**config.mk**
```make
export PLATFORM = asap7
export DESIGN_NAME = fp32_align_shift
export DESIGN_NICKNAME = d
export VERILOG_FILES = /design/src/rtl/fp32_align_shift.sv
export SDC_FILE = /design/constraint.sdc
export NUM_CORES = 1
export LEC_CHECK = 0
export ABC_AREA = 0
export BUFFER_PORTS_ARGS = -buffer_cell BUFx2_ASAP7_75t_R
export CAP_MARGIN = 20
export CORE_MARGIN = 1.5
export CORE_UTILIZATION = 35
export CORNER = TC
export CTS_BUF_LIST = BUFx8_ASAP7_75t_R
export DETAILED_ROUTE_END_ITERATION = 12
export SLEW_MARGIN = 20
export SYNTH_ARGS = -nofsm -noshare
export SYNTH_HDL_FRONTEND = slang
export SYNTH_SLANG_ARGS = --single-unit
export TNS_END_PERCENT = 20
```
**constraint.sdc**
```tcl
# times in ps, capacitances in fF
create_clock -name clk -period 940 [get_ports clk]
set_input_delay 94 -clock clk [delete_from_list [all_inputs] [get_ports clk]]
set_output_delay 94 -clock clk [all_outputs]
set_load 2 [all_outputs]
```
**src/rtl/fp32_align_shift.sv**
```systemverilog
// FP32 add/sub pre-alignment: orders operands by magnitude and right-shifts the smaller
// mantissa by the exponent difference (4-bit coarse / 1-bit fine steps) with sticky folding.
module fp32_align_shift (
    input  logic        clk,
    input  logic        rst_n,
    input  logic        in_valid,
    output logic        in_ready,
    input  logic [31:0] in_a,
    input  logic [31:0] in_b,
    input  logic        in_op,
    output logic        out_valid,
    input  logic        out_ready,
    output logic [32:0] out_big_m,
    output logic [32:0] out_small_m,
    output logic [7:0]  out_cexp,
    output logic        out_sign,
    output logic        out_eff_sub,
    output logic        out_special
);

    typedef enum logic [1:0] {StIdle, StCmp, StShift, StDone} state_t;

    state_t      state_q, state_d;
    logic [31:0] a_q, a_d;
    logic [31:0] b_q, b_d;
    logic        op_q, op_d;
    logic        cmp_phase_q, cmp_phase_d;
    logic [5:0]  rem_q, rem_d;
    logic [32:0] big_m_q, big_m_d;
    logic [32:0] small_m_q, small_m_d;
    logic [7:0]  cexp_q, cexp_d;
    logic        sign_q, sign_d;
    logic        eff_sub_q, eff_sub_d;
    logic        special_q, special_d;

    // Operand unpack from the captured operands
    logic [7:0]  exp_a_raw, exp_b_raw;
    logic [7:0]  exp_a_eff, exp_b_eff;
    logic [32:0] mant_a, mant_b;
    logic        a_big;
    logic [7:0]  exp_diff;
    logic [5:0]  rem_init;

    assign exp_a_raw = a_q[30:23];
    assign exp_b_raw = b_q[30:23];
    assign exp_a_eff = (exp_a_raw == 8'd0) ? 8'd1 : exp_a_raw;
    assign exp_b_eff = (exp_b_raw == 8'd0) ? 8'd1 : exp_b_raw;
    assign mant_a    = {1'b0, exp_a_raw != 8'd0, a_q[22:0], 8'h00};
    assign mant_b    = {1'b0, exp_b_raw != 8'd0, b_q[22:0], 8'h00};
    // Ties go to A, so equal magnitudes keep A's sign
    assign a_big     = (a_q[30:0] >= b_q[30:0]);
    assign exp_diff  = a_big ? (exp_a_eff - exp_b_eff) : (exp_b_eff - exp_a_eff);
    // Beyond 33 every mantissa bit is already in sticky, so clamp
    assign rem_init  = (exp_diff > 8'd33) ? 6'd33 : exp_diff[5:0];

    // Single alignment step
    logic        step_coarse;
    logic [32:0] shift_coarse, shift_fine;
    logic [5:0]  rem_step;

    assign step_coarse  = (rem_q >= 6'd4);
    assign shift_coarse = {4'b0, small_m_q[32:4]} | {32'b0, |small_m_q[3:0]};
    assign shift_fine   = {1'b0, small_m_q[32:1]} | {32'b0, small_m_q[0]};
    assign rem_step     = rem_q - (step_coarse ? 6'd4 : 6'd1);

    always_comb begin
        state_d     = state_q;
        a_d         = a_q;
        b_d         = b_q;
        op_d        = op_q;
        cmp_phase_d = cmp_phase_q;
        rem_d       = rem_q;
        big_m_d     = big_m_q;
        small_m_d   = small_m_q;
        cexp_d      = cexp_q;
        sign_d      = sign_q;
        eff_sub_d   = eff_sub_q;
        special_d   = special_q;

        case (state_q)
            StIdle: begin
                if (in_valid) begin
                    a_d         = in_a;
                    b_d         = in_b;
                    op_d        = in_op;
                    cmp_phase_d = 1'b0;
                    state_d     = StCmp;
                end
            end
            StCmp: begin
                // Phase 0 resolves the magnitude order, phase 1 dispatches on the shift count
                if (!cmp_phase_q) begin
                    big_m_d     = a_big ? mant_a : mant_b;
                    small_m_d   = a_big ? mant_b : mant_a;
                    cexp_d      = a_big ? exp_a_eff : exp_b_eff;
                    sign_d      = a_big ? a_q[31] : (b_q[31] ^ op_q);
                    eff_sub_d   = a_q[31] ^ b_q[31] ^ op_q;
                    special_d   = (exp_a_raw == 8'hFF) || (exp_b_raw == 8'hFF);
                    rem_d       = rem_init;
                    cmp_phase_d = 1'b1;
                end else if (rem_q == 6'd0) begin
                    state_d = StDone;
                end else begin
                    state_d = StShift;
                end
            end
            StShift: begin
                small_m_d = step_coarse ? shift_coarse : shift_fine;
                rem_d     = rem_step;
                if (rem_step == 6'd0) begin
                    state_d = StDone;
                end
            end
            StDone: begin
                if (out_ready) begin
                    state_d = StIdle;
                end
            end
            default: state_d = StIdle;
        endcase
    end

    always_ff @(posedge clk or negedge rst_n) begin
        if (!rst_n) begin
            state_q     <= StIdle;
            a_q         <= 32'd0;
            b_q         <= 32'd0;
            op_q        <= 1'b0;
            cmp_phase_q <= 1'b0;
            rem_q       <= 6'd0;
            big_m_q     <= 33'd0;
            small_m_q   <= 33'd0;
            cexp_q      <= 8'd0;
            sign_q      <= 1'b0;
            eff_sub_q   <= 1'b0;
            special_q   <= 1'b0;
        end else begin
            state_q     <= state_d;
            a_q         <= a_d;
            b_q         <= b_d;
            op_q        <= op_d;
            cmp_phase_q <= cmp_phase_d;
            rem_q       <= rem_d;
            big_m_q     <= big_m_d;
            small_m_q   <= small_m_d;
            cexp_q      <= cexp_d;
            sign_q      <= sign_d;
            eff_sub_q   <= eff_sub_d;
            special_q   <= special_d;
        end
    end

    assign in_ready    = (state_q == StIdle);
    assign out_valid   = (state_q == StDone);
    assign out_big_m   = big_m_q;
    assign out_small_m = small_m_q;
    assign out_cexp    = cexp_q;
    assign out_sign    = sign_q;
    assign out_eff_sub = eff_sub_q;
    assign out_special = special_q;

endmodule

```
* After elaboration in Yosys (flattened, before gate mapping)
Cells that the tools add are included.
** Word-level totals
- Bits of input ports :: 69
- Word-level logic and storage cells :: 72
- Register bits after elaboration :: 151
- Output and inout port bits :: 79
** Cells by class
- Add/subtract/negate cells :: 3
- Equality and inequality tests :: 10
- Mux-type cells :: 22
- Reduce and logical (&&, ||, !) cells :: 16
- $lt $le $gt $ge :: 3
- Bitwise gates (word level) :: 6
** Operator list (count)
- two-way mux 32 bit :: 3
- one-hot mux 33 bit (2 select lines) :: 1
- two-way mux 33 bit :: 1
- two-way mux 8 bit :: 4
- OR 32 x 1 -> 32 bit :: 1
- greater-or-equal comparator 31 bit :: 1
- OR 29 x 1 -> 29 bit :: 1
- equality test 8 bit (second input constant) :: 2
- logical NOT 8 bit :: 2
- nonzero test 8 bit :: 2
- subtractor 8 bit :: 2
- logical NOT 6 bit :: 2
- two-way mux 6 bit :: 2
- one-hot mux 6 bit (2 select lines) :: 1
- > comparator 8 x 6 -> 1 bit (second input constant) :: 1
- two-way mux 2 bit :: 4
- inequality test 2 bit (second input constant) :: 4
- one-hot mux 2 bit (4 select lines) :: 1
- AND reduction 2 bit :: 4
- greater-or-equal comparator 6 x 3 -> 1 bit (second input constant) :: 1
- subtractor 6 x 3 -> 6 bit :: 1
- equality test 2 bit (second input constant) :: 2
- AND reduction 4 bit :: 1
- nonzero test 2 bit :: 2
- other kinds (10) :: 14

* Longest topological paths before layout
Gate-level depths: netlist of run 1.
- Depth in word-level cells :: 8
- Gate-level depth with buffers :: 13
- Gate-level depth less buffers :: 11

* Worst setup path before layout of run 1
OpenSTA, ideal clock, no wires.
- Path kind :: register to register
- Start :: register a_q[27]
- End :: register rem_q[1]
- Clock period less this slack :: 455.3 ps
- Data required time :: 914.6 ps
- Setup time :: 25.4 ps
- Cell stages (with the launch flop) :: 12
- Path buffers :: 0
- Arrival time :: 429.8 ps
- Path slack :: 484.7 ps
- Cells stage by stage :: DFFASRHQNx1 -> XNOR2x2 -> AND3x1 -> AND3x1 -> AND4x1 -> AND3x4 -> OAI21x1 -> AO22x1 -> AO32x1 -> OR2x2 -> OA33x2 -> AOI21x1
** Between the ends
- Word-level cells in the longest chain between the ends :: 8
- Elaborated cells between the ends (all ways) :: 10
- Classes of those cells :: add/sub (2); order compare (2); mux (5); reduce/logical (1)
** Ends and longest elaborated chain
- start, declared :: RTL line 24 : logic [31:0] a_q, a_d;
- start signal, assigned :: RTL line 126 : a_q <= 32'd0;
- start signal, assigned :: RTL line 139 : a_q <= a_d;
- logical NOT 8 bit :: RTL line 46 : assign exp_a_eff = (exp_a_raw == 8'd0) ? 8'd1 : exp_a_raw;
- two-way mux 8 bit :: RTL line 46
- subtractor 8 bit :: RTL line 52 : assign exp_diff = a_big ? (exp_a_eff - exp_b_eff) : (exp_b_eff - exp_a_eff);
- two-way mux 8 bit * :: RTL line 52
- > comparator 8 x 6 -> 1 bit :: RTL line 54 : assign rem_init = (exp_diff > 8'd33) ? 6'd33 : exp_diff[5:0];
- two-way mux 6 bit * :: RTL line 54
- two-way mux 6 bit * :: RTL line 92 : if (!cmp_phase_q) begin
- one-hot mux 6 bit (2 select lines) * :: RTL line 80 : case (state_q)
- end signal, assigned :: RTL line 143 : rem_q <= rem_d;
- end, declared :: RTL line 28 : logic [5:0] rem_q, rem_d;
Every way passes the cells marked *; elsewhere a longest branch is shown, timed or not. The select of a mux whose other input is x is not followed.
A chain may end at the register's enable or synchronous reset.

* Final worst setup path of run 1
- Start :: register b_q[28]
- End :: register rem_q[1]
** Between the ends
- Word-level cells in the longest chain between the ends :: 8
- Elaborated cells between the ends (all ways) :: 10
- Classes of those cells :: add/sub (2); order compare (2); mux (5); reduce/logical (1)
** Ends and longest elaborated chain
- start, declared :: RTL line 25 : logic [31:0] b_q, b_d;
- start signal, assigned :: RTL line 127 : b_q <= 32'd0;
- start signal, assigned :: RTL line 140 : b_q <= b_d;
- logical NOT 8 bit :: RTL line 47 : assign exp_b_eff = (exp_b_raw == 8'd0) ? 8'd1 : exp_b_raw;
- two-way mux 8 bit :: RTL line 47
- subtractor 8 bit :: RTL line 52
- two-way mux 8 bit * :: RTL line 52
- > comparator 8 x 6 -> 1 bit :: RTL line 54
- two-way mux 6 bit * :: RTL line 54
- two-way mux 6 bit * :: RTL line 92
- one-hot mux 6 bit (2 select lines) * :: RTL line 80
Marks and branches as above.

==> impl_metrics.csv, run 1 <==
group,metric,value,unit
logic_synthesis,synth_area,128,sq um
grt,grt_pass1_wl,4.81,mm
die,die_width,22.1,um
sta,worst_slack,294,ps
drt,via_per_inst,7.17,
worst_hold_path,min_path_cells,2,
sta,hold_viol_final,0,
clock_tree,cts_sinks,141,
grt,grtUsageTotal,7.86,%
drt,wl_m3,1.44,mm
worst_setup_path,end_kind,"flip-flop",
clock_tree,ctsHoldBuffers,0,
drt,ant_nets,0,
pwr,internal_power,0.826,mW
layout,area_delta_synth_final,16.1,%
drt,vias,9590,
die,core_area,360,sq um
worst_setup_path,cp_max_fo,55,
sta,rsz0062_at_grt,"false",
grt,grt_max_degree,130,
pwr,p_leak,96.9,nW
place,placed_cells,1304,
drt,finalWirelength,3.20,mm
pwr,switching_share,43.0,%
clock_tree,clk_pin_slew_worst_paths,18,ps
pwr,pwr-share-seq,27.2,%
logic_synthesis,avgSynthCellArea,0.134,sq um
die,die-area,488,sq um
flow_run,cap_violations,0,
sta,fin_tns_setup,0,ps
place,dp_hpwl,2.35,mm
sta,max_slew.worst_pin.slew,231,ps
logic_synthesis,ys_warn_count,1,
pwr,pwr-share-comb,63.5,%
worst_setup_path,r2r_cells,11,
drt,drt_iter0_markers,266,
place,place_congestion,0.576,
die,boundaryPins,148,
clock_tree,numCtsBuffers,17,
worst_hold_path,min_path_type,"in2reg",
pwr,ir_worst_vdd,2990,uV
drt,wl_per_cell,2.39,um
sta,final.period_utilization,68.7,%
logic_synthesis,yosys.area.top_type,"DFFASRHQNx1",
worst_setup_path,arrival,688,ps
clock_tree,cts_buffer_depth,2,
layout,utilization,41.1,%
layout,finalNonFillerCells,1338,
layout,drive_above_1_share,30.4,%
grt,first_global_vias,8496,
drt,remaining_drc_errors,0,
outcome,status,"finished clean",
clock_tree,htreeDepth,4,
layout,nFillCells,1867,
drt,firstDrtPassIters,4,
sta,slew_viol_final,0,
logic_synthesis,async_flop_share,100,%
layout,num_antenna_cells,0,
logic_synthesis,ys_top_cells_by_area,"DFFASRHQNx1 (42%), AO21x1 (11%), OA211x2 (5.4%)",
pwr,clkPwrFrac,9.2,%
clock_tree,postCtsSetupRepairBufs,0,
layout,mostFrequentLayoutCell,"AO21x1",
sta,fin_crit,646,ps
clock_tree,cts_tree,"done",
logic_synthesis,synth_top_area_share,41.9,%
sta,final-setup-viol-count,0,
worst_setup_path,start_kind,"flip-flop",
layout,nets,1256,
logic_synthesis,synth-seq-area-share,41.9,%
clock_tree,clk_latency,69,ps
clock_tree,cts_root_buf,"BUFx8",
place,place_ws,300,ps
clock_tree,cts_resized,0,
sta,relSlewSlack,27.7,%
die,die_h,22.1,um
sta,max_freq,1.55,GHz
sta,fin_skew,8.90,ps
place,io_buffers,137,
logic_synthesis,ys_ff_latch,141,
drt,dr_wl_m4,367,um
logic_synthesis,synth_flop_cell,"DFFASRHQNx1",
drt,wirelength_m2,1.29,mm
logic_synthesis,synth_cell_types,41,
grt,overflow,0,
die,rows,70,
pwr,cellPowerDensity,9780,mW/mm^2
drt,highest_layer,"M6",
die,start_util,35.4,%
layout,layout_common_cells,"AO21x1 (160), DFFASRHQNx1 (141), TIEHIx1 (141), BUFx2 (136), INVx1 (128)",
logic_synthesis,synthCells,952,
pwr,power_switching,0.623,mW
worst_setup_path,required,983,ps
sta,timing.hold.ws,45.1,ps
worst_setup_path,path_class,"reg2reg",
## Yosys cell counts, types with 3 or more instances
| master | count |
|---|---|
| AO22x1 | 3 |
| OR3x1 | 15 |
| AO32x1 | 5 |
| XNOR2x2 | 25 |
| OA211x2 | 59 |
| DFFASRHQNx1 | 141 |
| AOI22x1 | 4 |
| AND3x1 | 31 |
| AO21x1 | 160 |
| OA222x2 | 8 |
| OR2x2 | 11 |
| NOR2x1 | 68 |
| AOI21x1 | 10 |
| OR4x1 | 4 |
| OA21x2 | 39 |
| INVx1 | 124 |
| MAJx2 | 12 |
| AND4x1 | 11 |
| XOR2x2 | 7 |
| BUFx3 | 7 |
| NAND2x1 | 68 |
| OAI21x1 | 6 |
| AND2x2 | 24 |
| BUFx2 | 68 |
| XNOR2x1 | 3 |
| AO221x1 | 19 |
## through the flow
stage	total power [mW]	cell area, sq um
5_1_grt	1.51	148
2_1_floorplan	1.19	134
3_3_place_gp	1.31	143
4_1_cts	1.45	147
6_report	1.45	148
3_5_place_dp	1.31	143
## path summary, 6_finish.rpt
| path | startpoint | end | slack [ps] |
|---|---|---|---|
| min in group asynchronous | rst_n | out_big_m[8] | 54 |
| max in group asynchronous | rst_n | a_q[13] | 752 |
| worst min-delay path | in_a[6] | a_q[6] | 45 |
| worst min register to register | out_special | out_special | 58 |
| worst max-delay path | b_q[28] | rem_q[1] | 294 |
| worst max register to register | b_q[28] | rem_q[1] | 294 |
## power by group through the flow
stage | logic [mW] | clock network, mW | registers [mW]
finish | 0.920 | 0.134 | 0.395
global route | 0.968 | 0.141 | 0.402
CTS | 0.917 | 0.136 | 0.395
detailed placement | 0.915 | 0 | 0.398
global placement | 0.911 | 0 | 0.397
floorplan | 0.826 | 0 | 0.362
## critical path: stages, from the launching register on
cell and delay, ps:
DFFASRHQNx1 88, XNOR2x1 49, AND3x1 34, AND3x1 33
AND4x1 40, NAND2x1 16, AND3x1 65, NAND2x2 132
OA21x2 54, XNOR2x2 39, OA33x2 41, AOI21x1 14
## state kept, by name, summed over array words and instances (netlist names)
name	count
a_q	32
b_q	32
cmp_phase_q	1
op_q	1
out_big_m	24
out_cexp	8
out_eff_sub	1
out_sign	1
out_small_m	32
out_special	1
rem_q	6
state_q	2
## per-layer routing
layer	vias up	GRT usage, %
M4	105	3.32
M1	3544	-
M5	4	2.03
M3	611	14.5
M2	5326	18.9
M7	-	0
M6	0	0
## final cells by class
type	instances	area, sq um	share of cell area (%)
clock inverter	12	0.714	0.482
clock buffer	18	3.15	2.13
sequential	141	53.5	36.1
inverter	124	5.42	3.66
tap	140	4.08	2.76
tie	151	6.60	4.46
multi-input combinational	607	62.7	42.3
timing repair buffer	145	12.1	8.14
## cell families after synthesis
family	Yosys count	synth area share [%]
other	2	0.0686
and+or+nand+nor	238	16.8
adders and majority gates	12	1.23
AOI/OAI and AO/OA	322	26.6
DFF	141	41.9
buffers and inverters	202	8.94
xor gates and xnor gates	35	4.43
Power figures use the tool's default switching activity.
==> run 2: changes to the inputs <==
Clock period 940 ps to 610 ps, I/O delays scaled along.
==> run 2 against run 1 <==
Total power grew 56%. Global-route usage rose by 0.23 points. Sequential power rose by 54%. Sequential share of layout area fell by 0.096 points. Worst setup slack lost 230 ps. Cell area grew 0.27%. Flip-flop and latch count unchanged. Fmax is 19% higher. Critical path type unchanged. Highest routed layer unchanged.
==> impl_metrics.csv, run 2 (same netlist as run 1, synthesis figures left out) <==
group,metric,value,unit
outcome,status,"finished clean",
pwr,ir_worst_vdd,4670,uV
drt,remaining_drc_errors,0,
drt,wirelength_m2,1.35,mm
pwr,p_leak,96.7,nW
layout,layout_common_cells,"AO21x1 (160), DFFASRHQNx1 (141), TIEHIx1 (141), BUFx2 (136), INVx1 (125)",
sta,final.period_utilization,89.2,%
sta,rsz0062_at_grt,"false",
clock_tree,clk_pin_slew_worst_paths,16,ps
pwr,p_total,2.27,mW
sta,max_slew.worst_pin.slew,230,ps
layout,nFillCells,1863,
die,rows,70,
worst_setup_path,crit_top_cell,"AND3x1",
clock_tree,cts_root_buf,"BUFx8",
place,dp_hpwl,2.45,mm
worst_setup_path,end_kind,"flip-flop",
clock_tree,htreeDepth,4,
pwr,switching_share,43.0,%
worst_hold_path,min_path_type,"in2async",
sta,fin_tns_setup,0,ps
clock_tree,cts_resized,0,
clock_tree,postCtsSetupRepairBufs,0,
drt,wl_m3,1.46,mm
layout,drive_above_1_share,31.1,%
drt,vias,9717,
sta,max_freq,1.84,GHz
die,die_width,22.1,um
worst_setup_path,cp-startpoint,"b_q[28]",
die,die_h,22.1,um
pwr,clkPwrFrac,10.1,%
drt,via_per_inst,7.22,
worst_setup_path,start_kind,"flip-flop",
clock_tree,cts_sinks,141,
grt,grtUsageTotal,8.09,%
drt,drt_iter0_markers,288,
clock_tree,numCtsBuffers,17,
sta,slew_viol_final,0,
die,die-area,488,sq um
worst_setup_path,crit_path_top_delay_cell,"DFFASRHQNx1",
clock_tree,ctsHoldBuffers,0,
drt,wl_per_cell,2.45,um
sta,final-setup-viol-count,0,
layout,mostFrequentLayoutCell,"AO21x1",
drt,finalWirelength,3.30,mm
worst_setup_path,path_cells,"XNOR2x1 > AND3x1 > AND3x1 > AND4x1 > AND3x4 > OAI21x1 > NAND2x2 > AO21x1 > XNOR2x2 > OA33x2 > AOI21x1",
layout,num_antenna_cells,0,
place,place_congestion,0.563,
die,boundaryPins,148,
place,io_buffers,137,
clock_tree,cts_buffer_depth,2,
worst_setup_path,cp_slowest_stage_delay,86,ps
pwr,pwr-share-seq,26.9,%
sta,fin_crit,544,ps
pwr,pwr-share-comb,63.0,%
worst_setup_path,path_class,"reg2reg",
pwr,power_switching,0.975,mW
sta,relSlewSlack,28.1,%
drt,dr_wl_m4,353,um
drt,ant_nets,0,
sta,hold_viol_final,0,
grt,grt_pass1_wl,4.94,mm
grt,overflow,0,
worst_setup_path,arrival,587,ps
pwr,internal_power,1.29,mW
worst_setup_path,r2r_start,"b_q[28]",
die,core_area,360,sq um
clock_tree,cts_tree,"done",
grt,grt_max_degree,72,
clock_tree,clk_latency,65,ps
flow_run,cap_violations,0,
sta,fin_skew,4.95,ps
pwr,cellPowerDensity,15300,mW/mm^2
worst_setup_path,required,653,ps
die,start_util,35.4,%
worst_setup_path,cp_max_fo,19,
grt,first_global_vias,8625,
layout,area_delta_synth_final,16.4,%
layout,nets,1263,
drt,firstDrtPassIters,6,
==> run 2: cell types whose count changed in the layout (fill, tap and decap cells not counted), sizes merged <==
| cell | previous run | this run |
|---|---|---|
| BUF | 163 | 173 |
| INV | 136 | 134 |
==> run 2: worst max-delay path: cells and delay by family (launching register included) <==
| family | cells | cell delay (ps) |
|---|---|---|
| AND/OR/NAND/NOR | 5 | 200 |
| AO/OA/AOI/OAI | 4 | 139 |
| XOR/XNOR | 2 | 91 |
| flip-flops | 1 | 86 |
==> run 2: final timing paths <==
check | to | slack [ps] | cells after the start
min reg2reg | out_special | 58 | 1
max in group asynchronous | b_q[13] | 464 | 2
min in group clk | b_q[6] | 16 | 2
max reg2reg | rem_q[1] | 66 | 11
max | rem_q[1] | 66 | 11
min | state_q[1] | 10 | 1
==> run 2: through the flow <==
| stage | hold WS, ps | cell area [sq um] | cells | setup WS (ps) | utilization (%) |
|---|---|---|---|---|---|
| finish | 10.1 | 149 | 1346 | 66.1 | 41.2 |
| detailed placement | 58.6 | 144 | 1314 | 69.1 | 39.9 |
| global route | 7.89 | 149 | 1346 | 47.4 | 41.2 |
| CTS | 10.6 | 148 | 1345 | 69.4 | 41.1 |
| floorplan | 39.8 | 134 | 1101 | 155 | - |
| global placement | 58.1 | 144 | 1314 | 78.6 | 39.9 |
==> run 2: area by class of cell <==
cell class | instances | area, sq um | area share [%]
inverters | 124 | 5.42 | 3.65
multi-input cells | 607 | 62.7 | 42.2
well taps | 140 | 4.08 | 2.75
clock buffers | 21 | 3.67 | 2.47
flip-flops and latches | 141 | 53.5 | 36.0
tie cells | 151 | 6.60 | 4.45
repair buffers | 152 | 11.9 | 7.98
clock inverters | 10 | 0.787 | 0.530
==> run 2: power by group through the flow <==
stage               Clock [mW]  Sequential, mW  Combinational (mW)
floorplan                    0           0.558                1.27
global placement             0           0.613                1.42
detailed placement           0           0.614                1.42
CTS                      0.233           0.608                1.43
global route             0.242           0.620                1.50
finish                   0.230           0.609                1.43
==> run 2: per-layer routing <==
metal  vias to the layer above  part of all wire, %  GRT usage [%]
M7                           -                    0              0
M6                           0                0.030              0
M5                           4                  3.9           2.43
M4                         114                   11           2.86
M3                         663                   44           14.6
M2                        5378                   41           20.0
M1                        3558                    -              -
==> run 3: changes to the inputs <==
Settings changed: CELL_PAD_IN_SITES_DETAIL_PLACEMENT from default to 0, CELL_PAD_IN_SITES_GLOBAL_PLACEMENT from default to 1, PLACE_DENSITY_LB_ADDON from default to 0.1.
==> run 3 against run 2 <==
Clock power about the same. Register-to-register slack better by 34 ps. Sequential share of layout area down 0.078 points. First-iteration DRC count up 0.69%. Die area unchanged. Worst setup slack better by 34 ps. Combinational power about the same. Critical endpoint is now out_small_m[9]. Highest routed layer is now M5.
==> impl_metrics.csv, run 3 (same netlist as run 1, synthesis figures left out) <==
group,metric,value,unit
worst_setup_path,start_kind,"flip-flop",
sta,hold_viol_final,0,
die,die_h,22.1,um
place,place_ws,103,ps
drt,finalWirelength,3.41,mm
clock_tree,clk_pin_slew_worst_paths,17,ps
clock_tree,postCtsSetupRepairBufs,0,
sta,max_freq,1.96,GHz
sta,timing.hold.ws,10.5,ps
layout,num_antenna_cells,0,
sta,final.period_utilization,83.6,%
worst_setup_path,required,655,ps
drt,drt_iter0_markers,290,
sta,slew_viol_final,0,
drt,wl_m3,1.46,mm
drt,vias,9696,
drt,remaining_drc_errors,0,
grt,grt_max_degree,131,
worst_setup_path,arrival,555,ps
die,core_area,360,sq um
sta,fin_crit,510,ps
layout,area_delta_synth_final,16.7,%
clock_tree,ctsHoldBuffers,0,
layout,stdcell_area,149,sq um
drt,wl_per_cell,2.53,um
worst_setup_path,r2r_start,"a_q[26]",
worst_hold_path,min_path_type,"in2async",
clock_tree,htreeDepth,4,
sta,fin_tns_setup,0,ps
grt,grtUsageTotal,8.38,%
die,start_util,35.4,%
place,placed_cells,1313,
drt,wirelength_m2,1.56,mm
pwr,ir_worst_vdd,3830,uV
place,io_buffers,137,
clock_tree,cts_sinks,141,
flow_run,cap_violations,0,
pwr,p_total,2.27,mW
worst_setup_path,end_kind,"flip-flop",
clock_tree,cts_resized,0,
grt,grt_pass1_wl,5.03,mm
pwr,p_leak,97.6,nW
die,die-area,488,sq um
worst_setup_path,r2r_cells,11,
sta,relSlewSlack,49.1,%
clock_tree,clk_latency,65,ps
grt,overflow,0,
die,boundaryPins,148,
sta,rsz0062_at_grt,"false",
clock_tree,cts_buffer_depth,2,
place,place_congestion,0.543,
sta,final-setup-viol-count,0,
layout,layout_common_cells,"AO21x1 (160), DFFASRHQNx1 (141), TIEHIx1 (141), BUFx2 (136), INVx1 (126)",
drt,ant_nets,0,
outcome,status,"finished clean",
drt,firstDrtPassIters,4,
die,die_width,22.1,um
drt,via_per_inst,7.20,
layout,utilization,41.3,%
clock_tree,numCtsBuffers,17,
layout,drive_above_1_share,31.0,%
drt,dr_wl_m4,294,um
grt,first_global_vias,8251,
clock_tree,cts_tree,"done",
worst_setup_path,cp_max_fo,25,
worst_setup_path,r2r_end,"out_small_m[9]",
pwr,cellPowerDensity,15300,mW/mm^2
sta,fin_skew,4.84,ps
worst_setup_path,ff2ff_setup_slack,100,ps
die,rows,70,
worst_setup_path,path_class,"reg2reg",
layout,nets,1263,
clock_tree,cts_root_buf,"BUFx8",
layout,finalNonFillerCells,1346,
layout,mostFrequentLayoutCell,"AO21x1",
sta,worst_slack,100,ps
place,dp_hpwl,2.55,mm
sta,max_slew.worst_pin.slew,163,ps
place,place_area,144,sq um
-- run 3: cell count changes in the layout (fill, tap and decap cells not counted), sizes merged --
| cell | change |
|---|---|
| BUF | +1 |
| INV | -1 |
-- run 3: how the worst max path moves through the flow --
stage | start | endpoint | slack (ps) | cells past startpoint
3_3_place_gp | a_q[26] | out_small_m[13] | 112 | 11
4_1_cts | a_q[26] | out_small_m[13] | 101 | 11
6_report | a_q[26] | out_small_m[9] | 100 | 11
2_1_floorplan | a_q[27] | rem_q[1] | 155 | 11
5_1_grt | a_q[26] | out_small_m[11] | 81 | 11
3_5_place_dp | a_q[26] | out_small_m[13] | 103 | 11
-- run 3: layout make-up --
type / count / area (sq um)
inverter: 124 / 5.42
fill: 1954 / 211
clock inverter: 9 / 0.525
timing repair buffer: 152 / 12.3
tap: 140 / 4.08
multi-input combinational: 607 / 62.7
clock buffer: 22 / 3.85
tie: 151 / 6.60
sequential: 141 / 53.5
-- run 3: worst max-delay path, stage by stage (launching register included) --
cell and delay [ps]:
DFFASRHQNx1 88, XNOR2x1 44, AND2x2 37, OA211x2 39
OAI21x1 12, OA211x2 34, AND3x1 49, BUFx3 40
AND2x2 28, BUFx3 41, OA21x2 35, OA222x2 32
-- run 3: where the power goes --
group          internal, mW  total (mW)  switching (mW)
registers             0.460       0.600           0.140
logic                 0.713        1.44           0.731
clock network         0.125       0.227           0.102
-- run 3: per-layer routing --
| metal | vias up | share of wire [%] | global-route usage [%] |
|---|---|---|---|
| M7 | - | 0 | 0 |
| M6 | 0 | 0 | 0 |
| M5 | 0 | 2.6 | 1.97 |
| M4 | 81 | 8.6 | 3.23 |
| M3 | 522 | 43 | 14.5 |
| M2 | 5534 | 46 | 21.7 |
| M1 | 3559 | - | - |
